### config.mk
export PLATFORM = asap7
export DESIGN_NAME = div_seq_ctrl
export DESIGN_NICKNAME = d
export VERILOG_FILES = /design/src/rtl/div_seq_ctrl.sv
export SDC_FILE = /design/constraint.sdc
export NUM_CORES = 1
export LEC_CHECK = 0
export BUFFER_PORTS_ARGS = -buffer_cell BUFx4_ASAP7_75t_R
export CAP_MARGIN = 25
export CORE_MARGIN = 1
export CORE_UTILIZATION = 50
export CORNER = TC
export DETAILED_ROUTE_END_ITERATION = 8
export PLACE_DENSITY_LB_ADDON = 0.15
export SYNTH_ARGS = -nofsm -noshare
export SYNTH_HDL_FRONTEND = slang
export SYNTH_SLANG_ARGS = --single-unit
### constraint.sdc
# times in ps, capacitances in fF
create_clock -name clk -period 1280 [get_ports clk]
set_clock_uncertainty 5 [all_clocks]
set_input_delay 128 -clock clk [delete_from_list [all_inputs] [get_ports clk]]
set_output_delay 128 -clock clk [all_outputs]
set_load 2 [all_outputs]
### src/rtl/div_seq_ctrl.sv
// Multi-cycle DIV/DIVU sequencer for the execute stage: 32-step restoring
// divide with MIPS sign rules, a defined divide-by-zero result and stall/annul handling.
module div_seq_ctrl (
  input  logic        clk,
  input  logic        rst,
  input  logic        div_start,
  input  logic        div_signed,
  input  logic [31:0] dividend,
  input  logic [31:0] divisor,
  input  logic        annul,
  output logic [63:0] div_result,
  output logic        div_ready,
  output logic        div_busy,
  output logic        stallreq_div
);

  typedef enum logic [1:0] {IDLE, BUSY, ZERO, DONE} state_t;

  state_t      state, state_nxt;
  logic        sgn, dvd_neg, quo_neg;
  logic [31:0] dvd, dvs, quo, rem, dividend_raw;
  logic [4:0]  cnt;

  logic        accept, abort, last_iter, fits;
  logic [32:0] rem_sh, rem_sub;
  logic [31:0] rem_nxt, quo_nxt, quo_fix, rem_fix;
  logic [31:0] dividend_mag, divisor_mag;

  assign accept    = (state == IDLE) & div_start & ~annul;
  assign abort     = annul | ~div_start;
  assign last_iter = (cnt == 5'd31);

  assign div_busy     = (state == BUSY) | (state == ZERO);
  assign stallreq_div = div_start & ~annul & ~div_ready & ~rst;

  assign dividend_mag = (div_signed & dividend[31]) ? (~dividend + 32'd1) : dividend;
  assign divisor_mag  = (div_signed & divisor[31])  ? (~divisor + 32'd1)  : divisor;

  // The 33-bit borrow doubles as the rem >= dvs compare: the shifted
  // remainder is always below 2*dvs, so bit 32 of the difference is set only when it does not fit.
  always_comb begin
    rem_sh  = {rem, dvd[31]};
    rem_sub = rem_sh - {1'b0, dvs};
    fits    = ~rem_sub[32];
    rem_nxt = fits ? rem_sub[31:0] : rem_sh[31:0];
    quo_nxt = fits ? (quo | (32'h8000_0000 >> cnt)) : quo;
    quo_fix = (sgn & quo_neg) ? (~quo_nxt + 32'd1) : quo_nxt;
    rem_fix = (sgn & dvd_neg) ? (~rem_nxt + 32'd1) : rem_nxt;
  end

  always_ff @(posedge clk or posedge rst) begin
    if (rst) state <= IDLE;
    else     state <= state_nxt;
  end

  always_comb begin
    state_nxt = state;
    case (state)
      IDLE: if (accept) state_nxt = (divisor == 32'd0) ? ZERO : BUSY;
      BUSY: begin
        if (abort)          state_nxt = IDLE;
        else if (last_iter) state_nxt = DONE;
      end
      ZERO: state_nxt = abort ? IDLE : DONE;
      DONE: if (abort) state_nxt = IDLE;
      default: state_nxt = IDLE;
    endcase
  end

  // Aborted runs never touch div_result, so it keeps the last completed value.
  always_ff @(posedge clk or posedge rst) begin
    if (rst) begin
      sgn          <= 1'b0;
      dvd_neg      <= 1'b0;
      quo_neg      <= 1'b0;
      dvd          <= '0;
      dvs          <= '0;
      quo          <= '0;
      rem          <= '0;
      dividend_raw <= '0;
      cnt          <= '0;
      div_result   <= '0;
      div_ready    <= 1'b0;
    end else begin
      case (state)
        IDLE: begin
          if (accept) begin
            sgn          <= div_signed;
            dvd_neg      <= dividend[31];
            quo_neg      <= dividend[31] ^ divisor[31];
            dvd          <= dividend_mag;
            dvs          <= divisor_mag;
            dividend_raw <= dividend;
            quo          <= '0;
            rem          <= '0;
            cnt          <= '0;
          end
        end
        BUSY: begin
          if (!abort) begin
            rem <= rem_nxt;
            dvd <= {dvd[30:0], 1'b0};
            quo <= quo_nxt;
            cnt <= cnt + 5'd1;
            if (last_iter) begin
              div_result <= {rem_fix, quo_fix};
              div_ready  <= 1'b1;
            end
          end
        end
        ZERO: begin
          if (!abort) begin
            div_result <= {dividend_raw, 32'hFFFF_FFFF};
            div_ready  <= 1'b1;
          end
        end
        DONE: if (abort) div_ready <= 1'b0;
        default: div_ready <= 1'b0;
      endcase
    end
  end

endmodule

### asap7_excerpts/config.mk
# From asap7/config.mk (excerpt)
# The design's config.mk overrides what is set with ?=.
export DONT_USE_CELLS          = *x1p*_ASAP7* *xp*_ASAP7*
export DONT_USE_CELLS          += SDF* ICG*
export IO_PLACER_H             ?= M4
export IO_PLACER_V             ?= M5
export PLACE_DENSITY ?= 0.60
export MIN_ROUTING_LAYER       ?= M2
export MIN_CLK_ROUTING_LAYER   ?= M4
export MAX_ROUTING_LAYER       ?= M7
### asap7_excerpts/tech.lef
# From asap7/lef/asap7_tech_1x_201209.lef (excerpt)
LAYER M1
  TYPE ROUTING ;
  DIRECTION VERTICAL ;
  PITCH 0.036 ;
  WIDTH 0.018 ;
END M1
LAYER M2
  TYPE ROUTING ;
  DIRECTION HORIZONTAL ;
  WIDTH 0.018 ;
  PITCH 0.045 0.036 ;
END M2
LAYER M3
  TYPE ROUTING ;
  DIRECTION VERTICAL ;
  PITCH 0.036 ;
  WIDTH 0.018 ;
END M3
LAYER M4
  TYPE ROUTING ;
  DIRECTION HORIZONTAL ;
  PITCH 0.048 ;
  WIDTH 0.024 ;
END M4
LAYER M5
  TYPE ROUTING ;
  DIRECTION VERTICAL ;
  PITCH 0.048 ;
  WIDTH 0.024 ;
END M5
LAYER M6
  TYPE ROUTING ;
  DIRECTION HORIZONTAL ;
  PITCH 0.064 ;
  WIDTH 0.032 ;
END M6
LAYER M7
  TYPE ROUTING ;
  DIRECTION VERTICAL ;
  PITCH 0.064 ;
  WIDTH 0.032 ;
  TYPE ROUTING ;
  DIRECTION VERTICAL ;
END M7
# From asap7/lef/asap7sc7p5t_28_R_1x_220121a.lef (excerpt)
SITE asap7sc7p5t
  CLASS CORE ;
  SIZE 0.054 BY 0.270 ;
END asap7sc7p5t
### asap7_excerpts/setRC.tcl
# From asap7/setRC.tcl (excerpt)
# kohm/um and fF/um, for estimates until the routed wires are extracted.
set_layer_rc -layer M2 -resistance 4.62311E-02 -capacitance 1.84542E-01
set_layer_rc -layer M3 -resistance 3.63251E-02 -capacitance 1.53955E-01
set_layer_rc -layer M4 -resistance 2.03083E-02 -capacitance 1.89434E-01
set_layer_rc -layer M5 -resistance 1.93005E-02 -capacitance 1.71593E-01
set_layer_rc -layer M6 -resistance 1.18619E-02 -capacitance 1.76146E-01
set_layer_rc -layer M7 -resistance 1.25311E-02 -capacitance 1.47030E-01
set_wire_rc -signal -resistance 3.23151E-02 -capacitance 1.73323E-01
set_wire_rc -clock -resistance 5.13971E-02 -capacitance 1.44549E-01
### asap7_excerpts/cells.lib
/* An excerpt, not the whole library; the values are those that the flow read. It holds, for a
   selection of cell families, the type with the most instances after synthesis. It also covers part
   of the worst setup path after layout. Delay tables are given for some arcs of that path. Of an
   arc's conditions, only those that set its delay on the path are kept. The other tables are
   samples, cut to their first index points. Units and nominal conditions, the same in each file,
   are given once. Everything else is left out. */
/* asap7/lib/NLDM/asap7sc7p5t_INVBUF_RVT_TT_nldm_220122.lib.gz */
library (asap7sc7p5t_INVBUF_RVT_TT_nldm_211120) {
  delay_model : table_lookup;
  capacitive_load_unit (1,ff);
  leakage_power_unit : "1pW";
  time_unit : "1ps";
  voltage_unit : "1V";
  nom_temperature : 25;
  nom_voltage : 0.7;
  operating_conditions (PVT_0P7V_25C) {
    process : 1;
    temperature : 25;
    voltage : 0.7;
  }
  lu_table_template (delay_template_7x7_x1) {
    variable_1 : input_net_transition;
    variable_2 : total_output_net_capacitance;
  }
  cell (INVx1_ASAP7_75t_R) {
    area : 0.04374;
    leakage_power () {
      value : 51.1588;
    }
    pin (Y) {
      direction : output;
      function : "!A";
      timing () {
        related_pin : "A";
        timing_sense : negative_unate;
        timing_type : combinational;
        cell_rise (delay_template_7x7_x1) {
          index_1 ("5, 10, 20, 40, 80, 160, 320");
          index_2 ("0.72, 1.44, 2.88, 5.76, 11.52, 23.04, 46.08");
          values ( \
            "6.90715, 9.84125, 15.5755, 26.9756, 49.6911, 95.0852, 185.841", \
            "8.69936, 11.6159, 17.3129, 28.738, 51.4415, 96.774, 187.526", \
            "11.5932, 15.2686, 21.1646, 32.4575, 55.0418, 100.506, 191.151", \
            "15.6899, 20.6986, 28.2361, 39.9619, 62.513, 107.798, 198.791", \
            "21.0838, 28.1233, 38.7407, 54.3196, 77.9532, 123.03, 213.516", \
            "28.5652, 38.3047, 53.061, 74.7708, 106.1, 154.007, 243.749", \
            "38.8422, 52.0426, 72.259, 102.852, 146.785, 210.057, 305.864" \
          );
        }
      }
    }
    pin (A) {
      direction : input;
      capacitance : 0.619928;
      rise_capacitance : 0.619928;
      fall_capacitance : 0.619647;
    }
  }
}
/* asap7/lib/NLDM/asap7sc7p5t_OA_RVT_TT_nldm_211120.lib.gz */
library (asap7sc7p5t_OA_RVT_TT_nldm_211120) {
  cell (OA21x2_ASAP7_75t_R) {
    area : 0.10206;
    leakage_power () {
      value : 177.822;
    }
    pin (Y) {
      direction : output;
      function : "(A1 * B) + (A2 * B)";
    }
    pin (A1) {
      direction : input;
      capacitance : 0.554684;
      rise_capacitance : 0.547145;
      fall_capacitance : 0.554684;
    }
    pin (A2) {
      direction : input;
      capacitance : 0.584891;
      rise_capacitance : 0.583924;
      fall_capacitance : 0.584891;
    }
    pin (B) {
      direction : input;
      capacitance : 0.572654;
      rise_capacitance : 0.572654;
      fall_capacitance : 0.565111;
    }
  }
}
/* asap7/lib/NLDM/asap7sc7p5t_SEQ_RVT_TT_nldm_220123.lib */
library (asap7sc7p5t_SEQ_RVT_TT_nldm_220123) {
  power_lut_template (passive_power_template_7x1) {
    variable_1 : input_transition_time;
  }
  cell (DFFASRHQNx1_ASAP7_75t_R) {
    area : 0.37908;
    leakage_power () {
      value : 288.555;
    }
    pin (QN) {
      direction : output;
      function : "IQN";
    }
    pin (CLK) {
      direction : input;
      capacitance : 0.462899;
      rise_capacitance : 0.462899;
      fall_capacitance : 0.461096;
      internal_power () {
        when : "(!D * !RESETN * !SETN * !QN)";
        rise_power (passive_power_template_7x1) {
          index_1 ("5, 10, 20");
          values ( \
            "0.267014, 0.264108, 0.259228" \
          );
        }
      }
    }
    pin (D) {
      direction : input;
      capacitance : 0.561679;
      rise_capacitance : 0.561679;
      fall_capacitance : 0.558755;
    }
    pin (RESETN) {
      direction : input;
      capacitance : 0.73979;
      rise_capacitance : 0.73979;
      fall_capacitance : 0.737324;
    }
    pin (SETN) {
      direction : input;
      capacitance : 1.07945;
      rise_capacitance : 1.07724;
      fall_capacitance : 1.07945;
    }
    ff (IQN,IQNN) {
      clear : "!SETN";
      clocked_on : "CLK";
      next_state : "!D";
      preset : "!RESETN";
    }
  }
}
/* asap7/lib/NLDM/asap7sc7p5t_SIMPLE_RVT_TT_nldm_211120.lib.gz */
library (asap7sc7p5t_SIMPLE_RVT_TT_nldm_211120) {
  lu_table_template (delay_template_7x7_x1) {
    variable_1 : input_net_transition;
    variable_2 : total_output_net_capacitance;
  }
  cell (XNOR2x2_ASAP7_75t_R) {
    area : 0.16038;
    leakage_power () {
      value : 236.537;
    }
    pin (Y) {
      direction : output;
      function : "(A * B) + (!A * !B)";
      timing () {
        related_pin : "A";
        timing_sense : negative_unate;
        timing_type : combinational;
        when : "!B";
        cell_fall (delay_template_7x7_x1) {
          index_1 ("5, 10, 20, 40, 80, 160, 320");
          index_2 ("1.44, 2.88, 5.76, 11.52, 23.04, 46.08, 92.16");
          values ( \
            "33.7579, 37.3899, 43.3129, 53.5728, 72.7378, 110.312, 185.249", \
            "35.4331, 39.0641, 44.9863, 55.2455, 74.4097, 111.992, 186.924", \
            "38.5392, 42.1549, 48.0828, 58.3498, 77.499, 115.112, 190.009", \
            "43.2003, 46.8208, 52.7563, 63.0091, 82.1655, 119.729, 194.633", \
            "49.7252, 53.332, 59.2533, 69.5114, 88.6644, 126.248, 201.152", \
            "58.8622, 62.4794, 68.371, 78.6378, 97.7908, 135.354, 210.265", \
            "71.2935, 74.9309, 80.8722, 91.1712, 110.349, 147.915, 223.079" \
          );
        }
      }
    }
    pin (A) {
      direction : input;
      capacitance : 0.972655;
      rise_capacitance : 0.968393;
      fall_capacitance : 0.972655;
    }
    pin (B) {
      direction : input;
      capacitance : 0.940348;
      rise_capacitance : 0.940348;
      fall_capacitance : 0.83577;
    }
  }
}
# [Cells and area after synthesis, for the excerpt's cell types]
[synth_cells_by_type] cell_type="DFFASRHQNx1" count=234 total_area_um2=88.705
[synth_cells_by_type] cell_type="XNOR2x2" count=150 total_area_um2=24.057
[synth_cells_by_type] cell_type="OA21x2" count=143 total_area_um2=14.595
[synth_cells_by_type] cell_type="INVx1" count=133 total_area_um2=5.817
[synth_cells_by_type] cell_type="types not in the excerpt (33)" count=1053 total_area_um2=112.281
[synth_cells_by_type] cell_type="all cells" count=1713 total_area_um2=245.454

# [Slew, load and delay along the final worst setup path]
# Extracted parasitics: loads include the wires, and delays are computed at the effective capacitance, not at the whole load.
[layout_launch] path_kind="register -> register" launch_clk_at_ps=87.5
[layout_path_arcs] cell_type="DFFASRHQNx1" pins="CLK to QN" edge_in_out="rise to fall" input_wire_delay_ps=0.0 in_slew_ps=14.5 load_cap_fF=2.02 arc_delay_ps=65.0 t_out_ps=152.4
[layout_path_arcs] cell_type="INVx1" pins="A to Y" edge_in_out="fall to rise" input_wire_delay_ps=0.1 in_slew_ps=32.5 load_cap_fF=2.36 arc_delay_ps=23.0 t_out_ps=175.6
[layout_path_arcs] cell_type="AND2x2" pins="B to Y" edge_in_out="rise to rise" input_wire_delay_ps=0.1 in_slew_ps=28.6 load_cap_fF=1.71 arc_delay_ps=26.9 t_out_ps=202.6
[layout_path_arcs] cell_type="FAx1" pins="CI to CON" edge_in_out="rise to fall" input_wire_delay_ps=0.1 in_slew_ps=13.6 load_cap_fF=2.26 arc_delay_ps=25.9 t_out_ps=228.7
[layout_path_arcs] cell_type="MAJx2" pins="C to Y" edge_in_out="fall to fall" input_wire_delay_ps=0.2 in_slew_ps=47.8 load_cap_fF=1.79 arc_delay_ps=39.2 t_out_ps=268.0
[layout_path_arcs] cell_type="MAJx2" pins="C to Y" edge_in_out="fall to fall" input_wire_delay_ps=0.1 in_slew_ps=14.4 load_cap_fF=1.63 arc_delay_ps=30.4 t_out_ps=298.6
[layout_path_arcs] cell_type="AO221x1" pins="B2 to Y" edge_in_out="fall to fall" input_wire_delay_ps=0.1 in_slew_ps=13.7 load_cap_fF=4.92 arc_delay_ps=46.1 t_out_ps=344.8
[layout_path_arcs] cell_type="AND2x2" pins="A to Y" edge_in_out="fall to fall" input_wire_delay_ps=1.4 in_slew_ps=42.3 load_cap_fF=1.32 arc_delay_ps=32.4 t_out_ps=378.5
[layout_path_arcs] cell_type="OA21x2" pins="A2 to Y" edge_in_out="fall to fall" input_wire_delay_ps=0.1 in_slew_ps=10.4 load_cap_fF=2.21 arc_delay_ps=27.0 t_out_ps=405.6
[layout_path_arcs] cell_type="AOI211x1" pins="C to Y" edge_in_out="fall to rise" input_wire_delay_ps=0.2 in_slew_ps=14.2 load_cap_fF=0.73 arc_delay_ps=14.7 t_out_ps=420.5
[layout_path_arcs] cell_type="BUFx3" pins="A to Y" edge_in_out="rise to rise" input_wire_delay_ps=0.1 in_slew_ps=21.6 load_cap_fF=44.95 arc_delay_ps=73.2 t_out_ps=493.7
[layout_path_arcs] cell_type="OA31x2" pins="A1 to Y" edge_in_out="rise to rise" input_wire_delay_ps=10.1 in_slew_ps=151.7 load_cap_fF=3.36 arc_delay_ps=66.9 t_out_ps=570.7
[layout_path_arcs] cell_type="AND4x1" pins="D to Y" edge_in_out="rise to rise" input_wire_delay_ps=0.5 in_slew_ps=24.5 load_cap_fF=3.56 arc_delay_ps=46.4 t_out_ps=617.5
[layout_path_arcs] cell_type="AND5x1" pins="B to Y" edge_in_out="rise to rise" input_wire_delay_ps=0.8 in_slew_ps=39.9 load_cap_fF=3.13 arc_delay_ps=54.0 t_out_ps=672.4
[layout_path_arcs] cell_type="AND4x1" pins="A to Y" edge_in_out="rise to rise" input_wire_delay_ps=0.6 in_slew_ps=37.4 load_cap_fF=1.75 arc_delay_ps=40.3 t_out_ps=713.2
[layout_path_arcs] cell_type="OR2x2" pins="B to Y" edge_in_out="rise to rise" input_wire_delay_ps=0.3 in_slew_ps=24.2 load_cap_fF=1.03 arc_delay_ps=23.1 t_out_ps=736.7
[layout_path_arcs] cell_type="XNOR2x2" pins="A to Y" edge_in_out="rise to fall" input_wire_delay_ps=0.0 in_slew_ps=12.6 load_cap_fF=1.03 arc_delay_ps=35.2 t_out_ps=771.9
[layout_path_arcs] cell_type="AOI22x1" pins="B1 to Y" edge_in_out="fall to rise" input_wire_delay_ps=0.1 in_slew_ps=10.4 load_cap_fF=0.65 arc_delay_ps=13.8 t_out_ps=785.8
[layout_capture] arrival_ps=785.8 t_required_ps=1333.2 path_slack_ps=547.4

==> metrics.md <==
| Metric | Value |
|---|---|
| IO Port Bufs | 135 |
| Longest Clk Path Bufs | 3 |
| ANT nets after route | 0 |
| Vias in the first global route | 15600 |
| Syn Inst Count | 1713 |
| Top cell type's share of synthesized area | 36.1% |
| Yosys reg bits | 234 |
| DRT iter0 DRCs | 406 |
| Hold crit path type | register to register |
| Slew @ Worst Pin | 421 ps |
| Via count | 17700 |
| Critical Path End Type | register |
| Max-slew violation count | 54 |
| Fmax | 1.36 GHz |
| Leak pwr | 233 nW |
| Worst-Skew Late Latency | 89 ps |
| Per-cell routed wire length | 2.52 um |
| Power Density | 1940 nW/um^2 |
| Critical-path top delay cell | BUFx3 |
| Final core utilization | 57.0% |
| Clock sinks | 234 |
| Max-cap viol count | 0 |
| CP required | 1333 ps |
| Total length of routed wires | 5500 um |
| Vias per cell | 8.09 |
| 1st-pass router iterations | 6 |
| Worst slew margin | -31.6% |
| CTS Root Cell | BUFx8 |
| Distinct cells, synth | 37 |
| DRC | 0 |
| Synthesis-to-layout area growth | 12.1% |
| Final Power | 533 uW |
| Ys Warns | 1 |
| Die footprint | 584 um^2 |
| Sequential-to-total area share from yosys stat | 36.1% |
| # IOs | 136 |
| Min Tclk post-route | 733 ps |
| Worst path cell trace | INVx1 -> AND2x2 -> FAx1 -> MAJx2 -> MAJx2 -> AO221x1 -> AND2x2 -> OA21x2 -> AOI211x1 -> BUFx3 -> OA31x2 -> AND4x1 -> AND5x1 -> AND4x1 -> OR2x2 -> XNOR2x2 -> AOI22x1 |
| Worst hold margin | 50.4 ps |
| Period utilization | 57.2% |
| Endpoints failing setup | 0 |
| Cell Area, Synth | 245 um^2 |
| Row cnt | 81 |
| Setup TNS | 0 ps |
| Most used DFF post-synth | DFFASRHQNx1 |
| Post-synth ARST share | 100% |
| Final Hold Viols | 0 |
| Number of H-tree levels | 1 |
| Worst-path clk slew | 16 ps |
| Post-synthesis area per instance | 0.143 um^2 |
| Critical Path AT | 786 ps |
| Crit-path max cell delay | 73 ps |
| Largest net degree at the start of global routing | 121 |
| CP Class | register to register |
| Core area | 483 um^2 |
| Setup Buffers After CTS | 0 |
| Chip height | 24.2 um |
| CTS Hold Bufs | 0 |
| PostCTS Resize Cnt | 0 |
| Violated checks | max-slew violations |
| CTS tree | done |
| Status | finished with violations |
| Fraction of layout cells with a size suffix above 1 | 36.4% |
| Ranking of synthesized cells by area | DFFASRHQNx1 (36%), XNOR2x2 (9.8%), OA21x2 (5.9%) |
| Die W | 24.2 um |
| N_diodes | 0 |
| First-pass GRT wire length | 8510 um |
| Worst VDD drop | 1930 uV |
| Area leader, netlist | DFFASRHQNx1 |
| GRT overflow | 0 |
| CTS Buf Count | 16 |
| Gr usage total | 11.1% |
| Setup crit start kind | register |
| Detailed Place HPWL | 4060 um |
| GP Congestion | 0.598 |
| Worst-path maximum fanout | 49 |
| RSZ-0062 raised after global routing | no |
| Layout Nets | 2082 |
| Starting Density | 50.8% |
-- cell type report --
| class | instances | area, um^2 |
|---|---|---|
| Clock buffer | 25 | 6.15 |
| Clock inverter | 2 | 0.787 |
| Fill cell | 2544 | 208 |
| Inverter | 133 | 5.86 |
| Multi-Input combinational cell | 1245 | 144 |
| Sequential cell | 234 | 88.7 |
| Tap cell | 162 | 4.72 |
| Tie cell | 234 | 10.2 |
| Timing Repair Buffer | 148 | 15.1 |
-- Yosys cell counts (all sizes together) (42+ instances only) --
| library cell | n |
|---|---|
| DFFASRHQN | 234 |
| XNOR2 | 150 |
| OA21 | 143 |
| INV | 133 |
| NAND2 | 124 |
| AND2 | 105 |
| BUF | 100 |
| AO21 | 99 |
| AND3 | 81 |
| OAI22 | 58 |
| OR3 | 57 |
| OR2 | 52 |
| OA211 | 42 |
-- critical path: cells and delay by family (launching register included) --
| kind | cells | cell delay, ps |
|---|---|---|
| simple gates | 6 | 223 |
| buf+inv | 2 | 96 |
| flops | 1 | 65 |
| fa+ha+maj | 3 | 96 |
| compound gates | 5 | 168 |
| xor+xnor | 1 | 35 |
-- per-stage QoR --
stage          setup slack (ps)  cells  cell area [um^2]
3_3_place_gp                484   2155               268
2_1_floorplan               183   1946               256
5_1_grt                     531   2183               275
4_1_cts                     556   2183               275
6_report                    547   2183               275
3_5_place_dp                480   2156               268
-- state kept, by name (all words and copies together) (netlist names) --
signal	count
quo_neg	1
dvs	32
rem	32
div_ready	1
quo	32
dvd	32
dividend_raw	31
state	2
cnt	5
div_result	64
dvd_neg	1
sgn	1
-- report_power, final --
part           switching [mW]  internal, mW  leakage, nW
Sequential             0.0201         0.187         41.1
Clock                  0.0832         0.102         10.0
Combinational          0.0696        0.0707          182
Total                   0.173         0.360          233
-- cell families (layout without fill, tap and decap cells) --
family,count (synthesis),in the layout,share of synthesized area (%)
AOI/OAI and AO/OA,560,560,28.0
DFF,234,234,36.1
and+or+nand+nor,497,497,18.3
buffers and inverters,233,308,5.34
xor gates and xnor gates,173,173,11.3
other,1,234,0.0178
adders and majority gates,15,15,0.832
-- cell usage in the layout, fill, tap and decap left out, types with 36 or more instances in the layout --
cell type,instances
AND2x2,105
AND3x1,81
AO21x1,98
AO221x1,36
AOI22x1,39
BUFx4,135
DFFASRHQNx1,234
INVx1,132
NAND2x1,124
OA211x2,42
OA21x2,143
OAI21x1,38
OAI22x1,58
OR2x2,52
OR3x1,57
TIEHIx1,234
XNOR2x2,150
-- routing by layer --
layer / vias to the layer above / wire [um] / GRT usage (%)
M2: 10000 / 2140 / 27.8
M5: 0 / 141 / 1.93
M4: 134 / 523 / 2.18
M7: - / 0 / 0
M6: 0 / 0 / 0
M3: 1082 / 2690 / 22.6
M1: 6434 / - / -
-- final timing paths --
kind,slack [ps],startpoint,endpoint,cells after the start
setup / recovery,547,dvs[0],div_result[28],17
hold / removal,50,dvd[26],dvd[26],1
setup reg to reg,547,dvs[0],div_result[28],17
hold reg to reg,50,dvd[26],dvd[26],1
max in group asynchronous,988,rst,rem[15],3
min in group asynchronous,58,rst,div_result[45],2
Power figures use the tool's default switching activity.
